$ cat src/rtl/mem_arbiter.sv
// Two-port arbiter for the single LC-3 memory port: CPU has priority, debug/loader
// port is guaranteed service by a starvation counter. Reads wait MEM_LAT cycles.
module mem_arbiter #(
   parameter int unsigned ADDR_W   = 16,
   parameter int unsigned DATA_W   = 16,
   parameter int unsigned MEM_LAT  = 1,
   parameter int unsigned MAX_WAIT = 4
) (
   input  logic              clk,
   input  logic              resetN,
   input  logic              cpuReq,
   input  logic              cpuWE,
   input  logic [ADDR_W-1:0] cpuAddr,
   input  logic [DATA_W-1:0] cpuWData,
   output logic              cpuGnt,
   output logic              cpuRValid,
   output logic [DATA_W-1:0] cpuRData,
   input  logic              dbgReq,
   input  logic              dbgWE,
   input  logic [ADDR_W-1:0] dbgAddr,
   input  logic [DATA_W-1:0] dbgWData,
   output logic              dbgGnt,
   output logic              dbgRValid,
   output logic [DATA_W-1:0] dbgRData,
   output logic              memEn,
   output logic              memWE,
   output logic [ADDR_W-1:0] memAddr,
   output logic [DATA_W-1:0] memWData,
   input  logic [DATA_W-1:0] memRData
);

   localparam int unsigned CNT_W    = 2;
   localparam int unsigned STARVE_W = 4;

   typedef enum logic [1:0] {
      S_IDLE    = 2'd0,
      S_RD_WAIT = 2'd1,
      S_RESP    = 2'd2
   } state_t;

   state_t              r_state;
   logic [CNT_W-1:0]    r_wait_cnt;
   logic [STARVE_W-1:0] r_starve_cnt;
   logic                r_owner_dbg;
   logic                r_cpu_rvalid;
   logic                r_dbg_rvalid;
   logic [DATA_W-1:0]   r_cpu_rdata;
   logic [DATA_W-1:0]   r_dbg_rdata;

   logic                w_cpu_win;
   logic                w_dbg_win;
   logic                w_starved;

   assign w_starved = (r_starve_cnt == STARVE_W'(MAX_WAIT));

   // Same-cycle arbitration; nothing is granted outside IDLE or while in reset
   always_comb begin
      w_cpu_win = 1'b0;
      w_dbg_win = 1'b0;
      if (r_state == S_IDLE && resetN) begin
         if (dbgReq && (!cpuReq || w_starved)) begin
            w_dbg_win = 1'b1;
         end else if (cpuReq) begin
            w_cpu_win = 1'b1;
         end
      end
   end

   // Memory-side mux; fields are zero whenever no access is strobed
   always_comb begin
      memWE    = 1'b0;
      memAddr  = '0;
      memWData = '0;
      if (w_cpu_win) begin
         memWE    = cpuWE;
         memAddr  = cpuAddr;
         memWData = cpuWData;
      end else if (w_dbg_win) begin
         memWE    = dbgWE;
         memAddr  = dbgAddr;
         memWData = dbgWData;
      end
   end

   assign cpuGnt    = w_cpu_win;
   assign dbgGnt    = w_dbg_win;
   assign memEn     = w_cpu_win | w_dbg_win;
   assign cpuRValid = r_cpu_rvalid;
   assign dbgRValid = r_dbg_rvalid;
   assign cpuRData  = r_cpu_rdata;
   assign dbgRData  = r_dbg_rdata;

   always_ff @(posedge clk or negedge resetN) begin
      if (!resetN) begin
         r_state      <= S_IDLE;
         r_wait_cnt   <= '0;
         r_starve_cnt <= '0;
         r_owner_dbg  <= 1'b0;
         r_cpu_rvalid <= 1'b0;
         r_dbg_rvalid <= 1'b0;
         r_cpu_rdata  <= '0;
         r_dbg_rdata  <= '0;
      end else begin
         r_cpu_rvalid <= 1'b0;
         r_dbg_rvalid <= 1'b0;

         // Starvation count only grows while the debug port is actually waiting
         if (!dbgReq || w_dbg_win) begin
            r_starve_cnt <= '0;
         end else if (w_cpu_win && !w_starved) begin
            r_starve_cnt <= r_starve_cnt + STARVE_W'(1);
         end

         case (r_state)
            S_IDLE: begin
               if (memEn && !memWE) begin
                  r_owner_dbg <= w_dbg_win;
                  r_wait_cnt  <= CNT_W'(MEM_LAT - 1);
                  r_state     <= S_RD_WAIT;
               end
            end
            S_RD_WAIT: begin
               if (r_wait_cnt == '0) begin
                  if (r_owner_dbg) begin
                     r_dbg_rdata  <= memRData;
                     r_dbg_rvalid <= 1'b1;
                  end else begin
                     r_cpu_rdata  <= memRData;
                     r_cpu_rvalid <= 1'b1;
                  end
                  r_state <= S_RESP;
               end else begin
                  r_wait_cnt <= r_wait_cnt - CNT_W'(1);
               end
            end
            S_RESP:  r_state <= S_IDLE;
            default: r_state <= S_IDLE;
         endcase
      end
   end

endmodule
$ cat config.mk
export PLATFORM = asap7
export DESIGN_NAME = mem_arbiter
export DESIGN_NICKNAME = d
export VERILOG_FILES = /design/src/rtl/mem_arbiter.sv
export SDC_FILE = /design/constraint.sdc
export NUM_CORES = 1
export LEC_CHECK = 0
export BUFFER_PORTS_ARGS = -buffer_cell BUFx2_ASAP7_75t_R
export CORE_MARGIN = 1.5
export CORE_UTILIZATION = 45
export CORNER = BC
export CTS_CLUSTER_SIZE = 10
export DETAILED_ROUTE_END_ITERATION = 8
export PLACE_DENSITY = 0.89
export SYNTH_ARGS = -nofsm -noshare
export SYNTH_HDL_FRONTEND = slang
export SYNTH_SLANG_ARGS = --single-unit
$ cat constraint.sdc
# times in ps, capacitances in fF
create_clock -name clk -period 270 [get_ports clk]
set_input_delay 27 -clock clk [delete_from_list [all_inputs] [get_ports clk]]
set_output_delay 27 -clock clk [all_outputs]
set_load 1 [all_outputs]
# Word-level counts from Yosys, hierarchy flattened
# Cells that the tools add are included.
# word_totals
ff_bits,43
input_bits,86
# classes
n_mux,25
n_reduce_logical,19
bitwise,2
n_eq_ne,5
add_sub_neg,2
# op_table
cell,n
$mux W16,4
$mux W1,13
$reduce_and A3 Y1,3
$mux W2,4
$mux W4,2
$pmux W2 S2,2
$add A4 B1 Y4 const B,1
$eq A4 B3 Y1 const B,1
$logic_and A1 B1 Y1,4
$logic_not A1 Y1,4
$logic_not A2 Y1,2
$ne A2 B2 Y1 const B,2
$reduce_and A2 Y1,2
$reduce_bool A2 Y1,2
$eq A2 B1 Y1 const B,1
$logic_or A1 B1 Y1,2
$ne A2 B1 Y1 const B,1
$sub A2 B1 Y2 const B,1
$not A1 Y1,1
$or A1 B1 Y1,1

# Longest topological paths before layout
# Gate-level depths: netlist (run 1).
# logic_depth
word_depth,11
ltp_mapped,7

# Worst setup path after synthesis (run 1)
# Ideal clock, no wire load.
# synth_path
path_type,flip-flop to output port
startpoint,reg r_starve_cnt[0]
endpoint,out memAddr[10]
path_slack_ps,79.6
path_buffers,1
required_ps,243.0
arrival_ps,163.4
stages_incl_launch_ff,7
cell_sequence,DFFASRHQNx1 > AND2x4 > AO31x2 > NAND2x2 > AND3x4 > BUFx6f > AO22x2
# synth_via
elab_chain_len,7
word_cells_on_any_way,9
classes_between,eq/ne: 1; mux: 6; reduce/logical: 2
# synth_rtl
element,line_no,text
start: declaration,43,logic [STARVE_W-1:0] r_starve_cnt;
start signal: assignment,111,r_starve_cnt <= r_starve_cnt + STARVE_W'(1);
$eq A4 B3 Y1 *,54,assign w_starved = (r_starve_cnt == STARVE_W'(MAX_WAIT));
$logic_or A1 B1 Y1 *,61,if (dbgReq && (!cpuReq || w_starved)) begin
$logic_and A1 B1 Y1 *,61,
$mux W1,61,
$mux W1,60,if (r_state == S_IDLE && resetN) begin
$mux W16,78,end else if (w_dbg_win) begin
$mux W16 *,74,if (w_cpu_win) begin
end: declaration,27,"output logic [ADDR_W-1:0] memAddr,"
# Mark *: on every way between the ends. The rest lies on a longest branch, timed or not.

# Worst setup path after layout (run 1)
# layout_path
startpoint,reg r_starve_cnt[0]
endpoint,out memWData[11]
# layout_via
elab_chain_len,7
word_cells_on_any_way,9
classes_between,eq/ne: 1; mux: 6; reduce/logical: 2
# layout_rtl
element,line_no,text
$eq A4 B3 Y1 *,54,
$logic_or A1 B1 Y1 *,61,
$logic_and A1 B1 Y1 *,61,
$mux W1,61,
$mux W1,60,
$mux W16,78,
$mux W16 *,74,
end: declaration,28,"output logic [DATA_W-1:0] memWData,"
# Marks and branches as above.

==> run metrics, run 1 <==
Post-DRT Antenna Nets=0; setup TNS=0 ps; FF-to-FF path depth=4; Min Clock Period, post-route=259 ps; Crit. Startpoint=r_starve_cnt[0]; PortBufs=155; first-pass iteration count of the detailed router=4; CTS tree=built; Rows=32; Area Overhead vs Synth=45.4%; crit-path max FO=34; PnR worst setup slack=10.6 ps; Power Dens Cells=19,000 mW/mm²; RR Endpoint=cpuRData[2]; fmax=3.86 GHz; GRT overflow=0; Fin. Hold Viols=0; Synth area leaders=DFFASRHQNx1, AO22x2, AO21x1, NOR2x1, INVx1; DRT iter0 DRCs=76; Util after Layout=67.2%; FILL cells=373; Worst slew margin=64.4%; Initial Util=46.2%; total die area=139 µm²; synthesized instance count=240; Placed Cells=490; post-synth top area share=46.7%; DIE HEIGHT=11.8 µm; max cap viols=0; delay-heaviest family, CP=simple AND/OR/NAND/NOR gates; R2R setup slack=67 ps; Leakage=0.0252 µW; Skew-Pair Late Insertion Delay=39 ps; Via-to-Cell Ratio=6.08; Mapped Avg Cell Area=0.146 µm²; clock tree sinks=43; # setup viols final=0; area of the multi-input gates=15.0 µm²; antenna diode count=0; final hold slack=3.76 ps; M3 wire len=476 µm; Clock Pin Slew Worst Setup and Hold Paths=29 ps; clk_skew=3.50 ps; final WL=1010 µm; clock tree buffer depth=2; worst r2r src=r_state[0]; CTS root buf=BUFx2; Netlist Area Pre-Place=34.9 µm²; Synth area leader=DFFASRHQNx1; sequential fraction of the synthesis area=46.7%; max-slew violation count=0; CP max stage delay=58 ps; type of the tightest min-delay check=in -> async; I/O pin count=156; core area=75.6 µm²; Worst IR Drop VDD=0.00519 V; GRT Util Overall=8.42%; vias in the first global route=2,958; CTS buffer count=5; GPL Wtd Cong=0.544; Buf/Inv on CP=1; post-synthesis cell type count=35; fraction of layout cells with a size suffix above 1=55.0%; H-tree Lvls=2; DP HPWL=807 µm; startpoint types=flip-flop; largest net degree at the start of global routing=44; vias after detailed routing=3,142; final period utilization=96.1%; crit end category=output pin; FF/Latch Area=16.3 µm²; RSZ-0062 raised after global routing=false; CP required=243 ps; cell depth of the worst setup path=6; WL/cell=1.95 µm; Post-Layout Cell Count=517; Yosys reg bits=43; DRC viols=0; setup slack at placement=46.5 ps; CP max stage cell=DFFASRHQNx1; post-layout net count=538; worst path cell trace=AND2x4, AO31x2, NAND2x2, AND3x4, AO22x2, BUFx2; M4 wire len=117 µm; critical path type=reg -> out; status=finished, final reports clean; yosys warns=1; first-pass GRT wire length=1500 µm; Worst EP arrival=232 ps; worst slew pin tran=114 ps; Die Width=11.8 µm; WL M2=318 µm
placed cells by master (no fill, tap or decap), types with 2 or more instances in the layout:
cell	instances
OR3x1	2
AO22x2	29
AO22x1	4
AND3x4	2
AO21x1	34
BUFx2	177
OA21x2	7
AND2x2	15
AND3x1	7
INVx1	42
NOR2x1	22
BUFx3	5
TIEHIx1	43
DFFASRHQNx1	43
AOI211x1	2
power breakdown:
group	leakage (µW)	total [µW]	internal, µW	switching [µW]
logic	0.0199	438	256	182
registers	0.00476	391	340	51.0
clock network	0.000554	135	57.4	77.6
what timing repair did:
item	4_1_cts	5_1_grt
hold buffers	16	0
endpoints found under the hold margin	31	0
pin swaps	0	1
setup endpoints to repair	23	27
setup buffers	0	3
resized for setup	1	0
state kept, by name, summed over array words and instances, names as in the netlist:
register,count
cpuRValid,1
cpuRData,16
r_owner_dbg,1
dbgRValid,1
r_starve_cnt,4
dbgRData,16
r_state,2
r_wait_cnt,2
routing by layer:
metal  GRT usage (%)  share of wire, %
M7                 0                 0
M5              4.05               9.7
M2              16.6                31
M3              17.6                47
M6                 0                 0
M4              3.04                12
cell usage after synthesis, drive strengths merged:
cell / instances
DFFASRHQN: 43
OR3: 2
NAND2: 2
AOI211: 2
AO22: 33
INV: 44
AO21: 34
NOR2: 22
OA21: 7
OR4: 2
TIEHI: 1
BUF: 14
AND4: 2
OA211: 1
XNOR2: 1
AND5: 1
AO31: 1
AND2: 16
AND3: 9
AO32: 1
OR2: 2
cell families (layout without fill, tap and decap cells):
kind of cell    Yosys count  after routing  synth area share [%]
flops                    43             43                  46.7
simple gates             58             58                  15.7
other cells               1             43                 0.125
compound gates           79             79                  26.5
xor+xnor                  1              1                 0.459
buf+inv                  58            229                  10.6
through the flow:
stage	instance area [µm²]	total power (µW)
2_1_floorplan	36.8	661
3_3_place_gp	48.5	823
3_5_place_dp	48.5	832
4_1_cts	50.5	969
5_1_grt	50.8	1000
6_report	50.8	965
worst max path at each step:
stage | slack (ps) | endpoint
after CTS | 8 | memAddr[0]
after global placement | 51 | memWData[3]
after detailed placement | 46 | memAddr[0]
after global routing | 0.5 | memAddr[0]
after floorplan | 80 | memAddr[10]
final | 11 | memWData[11]
cell type report:
type                       count  area share (%)
tie                           43            3.70
inverter                      44            3.87
tap                           64            3.67
clock inverter                 1           0.172
multi-input combinational    138            29.5
sequential                    43            32.1
clock buffer                   7            1.32
timing repair buffer         177            25.7
No activity file was read; power rests on OpenSTA's default activity.
==> inputs of run 2 (changes only) <==
--- a/config.mk
+++ b/config.mk
@@ -7,11 +7,11 @@
 export LEC_CHECK = 0
 export BUFFER_PORTS_ARGS = -buffer_cell BUFx2_ASAP7_75t_R
 export CORE_MARGIN = 1.5
-export CORE_UTILIZATION = 45
+export CORE_UTILIZATION = 35
 export CORNER = BC
 export CTS_CLUSTER_SIZE = 10
 export DETAILED_ROUTE_END_ITERATION = 8
-export PLACE_DENSITY = 0.89
+export PLACE_DENSITY = 0.75
 export SYNTH_ARGS = -nofsm -noshare
 export SYNTH_HDL_FRONTEND = slang
 export SYNTH_SLANG_ARGS = --single-unit
==> constraint.sdc (replaced) <==
# times in ps, capacitances in fF
create_clock -name clk -period 220 [get_ports clk]
set_input_delay 22 -clock clk [delete_from_list [all_inputs] [get_ports clk]]
set_output_delay 22 -clock clk [all_outputs]
set_load 1 [all_outputs]
==> run 2 against run 1 <==
Net effect: the flow now finishes with violations (negative setup slack); die area is 21% higher; clock power is 21% higher; critical path depth is 1 higher; power increased by 25%; combinational power increased by 28%; clock-buffer cell count shrank 1.
==> run metrics, run 2 (synthesized netlist as in run 1, its figures left out) <==
Area Overhead vs Synth=54.6%; Via-to-Cell Ratio=6.10 (+0.31%); crit-path max FO=8 (-76%); # setup viols final=34 (+34); max-slew violation count=0 (unchanged); power share of the combinational group=46.6% (+1.2 points); GPL Wtd Cong=0.548 (+0.66%); Fin. Hold Viols=0 (unchanged); clk_skew=4.73 ps (+1.23 ps); CP max stage cell=DFFASRHQNx1; largest net degree at the start of global routing=44 (unchanged); fmax=4.25 GHz; FILL cells=467 (+25%); critical path type=reg -> out; commonest non-fill, non-tap cell in the layout=BUFx2; total die area=169 µm² (+21%); I/O pin count=156 (unchanged); DIE HEIGHT=13.0 µm (+10%); Clock Pin Slew Worst Setup and Hold Paths=31 ps (+2 ps); H-tree Lvls=2 (unchanged); clock tree sinks=43 (unchanged); Power Dens Cells=22,300 mW/mm² (+17%); CTS root buf=BUFx2; worst path cell trace=AND2x4, AO31x2, NAND2x2, BUFx6f, AND3x4, AO22x2, BUFx3; WL M2=346 µm (+8.8%); register share of total power=39.7% (-0.9 points); vias in the first global route=3,108 (+5.1%); Rows=36 (+13%); clock group share of total power=13.6% (-0.4 points); final WL=1070 µm (+5.8%); type of the tightest min-delay check=in -> reg; CP required=198 ps (-45 ps); most frequent cells in the layout=BUFx2, DFFASRHQNx1, TIEHIx1; DRT iter0 DRCs=58 (-24%); CP max stage delay=50 ps (-8 ps); Worst IR Drop VDD=0.00576 V (+11%); DRC viols=0 (unchanged); status=complete, but fails checks; CTS tree=built; Post-Layout Cell Count=539 (+4.3%); Placed Cells=501 (+2.2%); WL/cell=1.98 µm (+1.5%); final hold slack=2.55 ps (-1.21 ps); DP HPWL=796 µm (-1.3%); Sw Ratio=32.3% (+0.11 points); post-layout net count=553 (+2.8%); delay-heaviest family, CP=simple AND/OR/NAND/NOR gates; Die Width=13.0 µm (+10%); Int Power=816 µW (+25%); Net Sw Power=389 µW (+25%); startpoint types=flip-flop; failing checks=negative setup slack; clock tree buffer depth=2 (unchanged); M3 wire len=481 µm (+1.1%); max cap viols=0 (unchanged); PnR worst setup slack=-15.5 ps (-26.1 ps); first-pass GRT wire length=1570 µm (+4.3%); Buf/Inv on CP=2 (+1); CTS buffer count=5 (unchanged); Min Clock Period, post-route=235 ps; GRT overflow=0 (unchanged); vias after detailed routing=3,286 (+4.6%); R2R setup slack=25 ps (-41 ps); Total Power=1200 µW (+25%); RSZ-0062 raised after global routing=true; antenna diode count=0 (unchanged); core area=96.6 µm² (+28%); final period utilization=107%; Worst slew margin=70.7% (+6.3 points); M4 wire len=141 µm (+21%); Skew-Pair Late Insertion Delay=41 ps (+2 ps); Post-DRT Antenna Nets=0 (unchanged); Worst EP arrival=213 ps (-19 ps); crit end category=output pin; Initial Util=36.2% (-10 points); worst slew pin tran=93.6 ps (-20.3 ps); GRT Util Overall=7.34% (-1.1 points); fraction of layout cells with a size suffix above 1=57.0% (+2.0 points); Leakage=0.0284 µW (+13%); first-pass iteration count of the detailed router=3 (-1); PortBufs=155 (unchanged)
## run 2: changes by cell type in the layout (fill, tap and decap cells not counted), moves of 4 or more
cell / change
AND3x4: +9
BUFx2: -29
BUFx3: +31
BUFx6f: +4
## run 2: tightest hold or removal path, stage by stage
cell    delay (ps)
BUFx2           10
BUFx2           13
AO21x1          14
## run 2: final cells by class
type                    instances  area [µm²]  share of cell area [%]
flip-flops and latches         43        16.3                    30.2
repair buffers                184        14.3                    26.5
multi-input cells             146        16.8                    31.0
clock buffers                   6       0.598                    1.11
clock inverters                 1       0.102                   0.189
inverters                      44        1.98                    3.67
tie cells                      43        1.88                    3.48
well taps                      72        2.10                    3.89
## run 2: through the flow
stage | TNS [ps] | worst slack [ps] | util (%) | cell area (µm²)
after global routing | -718 | -23.6 | 55.9 | 54.0
after CTS | -415 | -14.9 | 55.3 | 53.4
after detailed placement | 0 | 11.7 | 50.8 | 49.0
final | -431 | -15.5 | 55.9 | 54.0
after floorplan | 0 | 34.6 | - | 36.8
after global placement | 0 | 14.3 | 50.8 | 49.0
## run 2: routing by layer
metal	vias up	GRT usage, %	part of all wire [%]
M7	-	0	0
M6	0	0	0
M5	2	3.65	9.3
M4	104	3.10	13
M3	264	14.5	45
M2	1690	14.8	32
M1	1226	-	-
## run 2: final timing paths
path                                 startpoint         endpoint  depth (start not counted)
worst min register to register    r_wait_cnt[1]    r_wait_cnt[1]                          1
min in group asynchronous                resetN      dbgRData[7]                          2
max in group asynchronous                resetN  r_starve_cnt[0]                          2
worst min-delay path                memRData[4]      dbgRData[4]                          3
worst max-delay path            r_starve_cnt[0]      memAddr[13]                          7
worst max register to register  r_starve_cnt[0]  r_starve_cnt[1]                          8
## run 2: power groups by stage
| stage | registers, µW | logic (µW) | clock network (µW) |
|---|---|---|---|
| global placement | 485 | 530 | 0 |
| finish | 479 | 562 | 164 |
| global route | 485 | 590 | 174 |
| floorplan | 480 | 331 | 0 |
| CTS | 479 | 561 | 165 |
| detailed placement | 487 | 534 | 0 |
## run 2: what timing repair did
item / 4_1_cts / 5_1_grt
endpoints found under the setup margin: 35 / 36
hold buffers: 16 / 0
setup buffers: 6 / 1
pin swaps: 6 / 5
gates cloned: 8 / 0
endpoints found under the hold margin: 31 / 0
resized for setup: 27 / 18
==> inputs of run 3 (changes only) <==
--- a/config.mk
+++ b/config.mk
@@ -5,6 +5,7 @@
 export SDC_FILE = /design/constraint.sdc
 export NUM_CORES = 1
 export LEC_CHECK = 0
+export ABC_AREA = 1
 export BUFFER_PORTS_ARGS = -buffer_cell BUFx2_ASAP7_75t_R
 export CORE_MARGIN = 1.5
 export CORE_UTILIZATION = 35
==> run 3 against run 2 <==
Net effect: the flow still finishes with violations (negative setup slack); flip-flop and latch count unchanged; area after synthesis decreased by 1.2%; sequential share of layout area increased by 0.79 points; core utilization decreased by 1.1 points; critical path depth unchanged; sequential power increased by 4.2%; register-to-register slack improved by 12 ps; hold slack improved by 2.5 ps.
==> run metrics, run 3 <==
status=complete, but fails checks; failing checks=negative setup slack; crit-path max FO=13 (+5); Util after Layout=54.8% (-1.1 points); GRT Util Overall=6.67% (-0.66 points); final WL=977 µm (-8.6%); DRC viols=0 (unchanged); Worst IR Drop VDD=0.00760 V (+32%); fmax=4.39 GHz (+3.5%); first-pass GRT wire length=1460 µm (-7.2%); type of the tightest min-delay check=in -> reg; Min Clock Period, post-route=228 ps (-7.90 ps); CTS tree=built; Netlist Area Pre-Place=34.5 µm² (-1.2%); setup slack at placement=16.2 ps (+4.53 ps); Leakage=0.0254 µW (-11%); vias in the first global route=2,997 (-3.6%); final hold slack=5.09 ps (+2.54 ps); total die area=167 µm² (-0.94%); most frequent cells in the layout=BUFx2, INVx1, DFFASRHQNx1, TIEHIx1, NOR2x1; Worst EP arrival=206 ps (-8 ps); most frequent cell after synthesis=INVx1; Worst slew margin=70.1% (-0.67 points); Mapped Avg Cell Area=0.139 µm² (-4.4%); Non-Filler Cell Area, Final=52.6 µm² (-2.6%); synthesized instance count=248 (+3.3%); clock tree buffer depth=2 (unchanged); Initial Util=35.9% (-0.24 points); Rows=36 (unchanged); max cap viols=0 (unchanged); PortBufs=155 (unchanged); critical path type=reg -> out; post-layout net count=558 (+0.90%); list of most frequent post-synthesis cells=INVx1, DFFASRHQNx1, NOR2x1; Via-to-Cell Ratio=5.77 (-5.4%); worst slew pin tran=95.8 ps (+2.13 ps); Fin. Hold Viols=0 (unchanged); area of the multi-input gates=14.4 µm² (-14%); fraction of layout cells with a size suffix above 1=45.3% (-12 points); Post-DRT Antenna Nets=0 (unchanged); startpoint types=flip-flop; Synth area leaders=DFFASRHQNx1, AO22x1, NOR2x1, AO21x1, INVx1; async set-reset flop share out of synthesis=100% (unchanged); Power Dens Cells=23,100 mW/mm² (+3.4%); sequential fraction of the synthesis area=47.2% (+0.57 points); antenna diode count=0 (unchanged); Die Width=12.9 µm (-0.47%); PnR worst setup slack=-7.59 ps (+7.90 ps); CTS buffer count=5 (unchanged); Area after DPL=48.9 µm² (-0.21%); WL/cell=1.80 µm (-9.4%); I/O pin count=156 (unchanged); H-tree Lvls=2 (unchanged); final period utilization=103% (-3.6 points); Clock Pin Slew Worst Setup and Hold Paths=28 ps (-2 ps); RSZ-0062 raised after global routing=true; core area=96.1 µm² (-0.54%); FF-to-FF path depth=6 (-2); clock tree sinks=43 (unchanged); post-synth top area share=47.2% (+0.57 points); Synth area leader=DFFASRHQNx1; vias after detailed routing=3,137 (-4.5%); clk_skew=2.82 ps (-1.91 ps); DIE HEIGHT=12.9 µm (-0.47%); # setup viols final=32 (-5.9%); commonest non-fill, non-tap cell in the layout=BUFx2; CP required=198 ps (about the same); DP HPWL=775 µm (-2.6%); first-pass iteration count of the detailed router=3 (unchanged); GPL Wtd Cong=0.529 (-3.4%); Skew-Pair Late Insertion Delay=38 ps (-3 ps); Area Overhead vs Synth=52.5%; Top FF cell, synth=DFFASRHQNx1; Yosys reg bits=43 (unchanged); FF/Latch Area=16.3 µm² (unchanged); max-slew violation count=0 (unchanged); Hold Crit Depth=3 (unchanged); yosys warns=1 (unchanged); post-synthesis cell type count=27 (-23%); FILL cells=557 (+19%); largest net degree at the start of global routing=44 (unchanged); CTS root buf=BUFx2; DRT iter0 DRCs=28 (-52%); GRT overflow=0 (unchanged); crit end category=output pin
[run 3: what timing repair did]
action                                  4_1_cts  5_1_grt
gates resized for setup                      24       14
setup buffers                                 5        5
hold buffers                                 16        0
pin swaps                                     2        4
endpoints found under the hold margin        32        0
gates cloned                                  1        3
endpoints found under the setup margin       33       34
[run 3: metal layers]
| metal | share of wire, % | wire (µm) | track usage [%] |
|---|---|---|---|
| M4 | 6.7 | 65 | 1.75 |
| M3 | 49 | 476 | 13.9 |
| M6 | 0 | 0 | 0 |
| M2 | 33 | 323 | 13.0 |
| M7 | 0 | 0 | 0 |
| M5 | 11 | 111 | 3.94 |
[run 3: final cells by class]
class,instances,share of cell area [%]
tie,43,3.57
timing repair buffer,189,28.0
inverter,52,4.52
clock buffer,7,1.47
tap,72,3.99
sequential,43,31.0
multi-input combinational,138,27.5
[run 3: through the flow]
stage | setup TNS, ps | instances | power, µW
after global placement | 0 | 508 | 1020
after detailed placement | 0 | 508 | 1030
after floorplan | 0 | 290 | 828
final | -190 | 544 | 1210
after CTS | -180 | 537 | 1220
after global routing | -554 | 544 | 1260
[run 3: power breakdown]
part / total (µW) / switching [µW] / internal (µW) / leakage [µW]
Clock: 172 / 89.7 / 82.0 / 0.000598
Combinational: 543 / 234 / 309 / 0.0201
Sequential: 499 / 83.6 / 415 / 0.00477
[run 3: logic make-up (layout without fill, tap and decap cells)]
kind of cell	Yosys count	count (layout)	synth area share, %
AOI/OAI and AO/OA	80	80	25.6
buffers and inverters	66	248	10.8
DFF	43	43	47.2
other	1	43	0.127
and+or+nand+nor	58	58	16.2
[run 3: final timing paths]
| check | slack, ps | start | to |
|---|---|---|---|
| max in group asynchronous | 188 | resetN | cpuRData[3] |
| setup reg to reg | 37 | r_state[0] | dbgRData[14] |
| min in group asynchronous | 5 | resetN | cpuRData[15] |
| hold / removal | 5 | memRData[8] | dbgRData[8] |
| hold reg to reg | 44 | r_wait_cnt[0] | r_wait_cnt[0] |
| setup / recovery | -8 | r_state[1] | memAddr[14] |
[run 3: worst max-delay path: stages (launching register included)]
cell and delay [ps]:
DFFASRHQNx1 55, NAND2x2 19, NOR3x1 13, OAI21x1 13, INVx2 13, BUFx6f 18, AO22x1 20, BUFx2 15
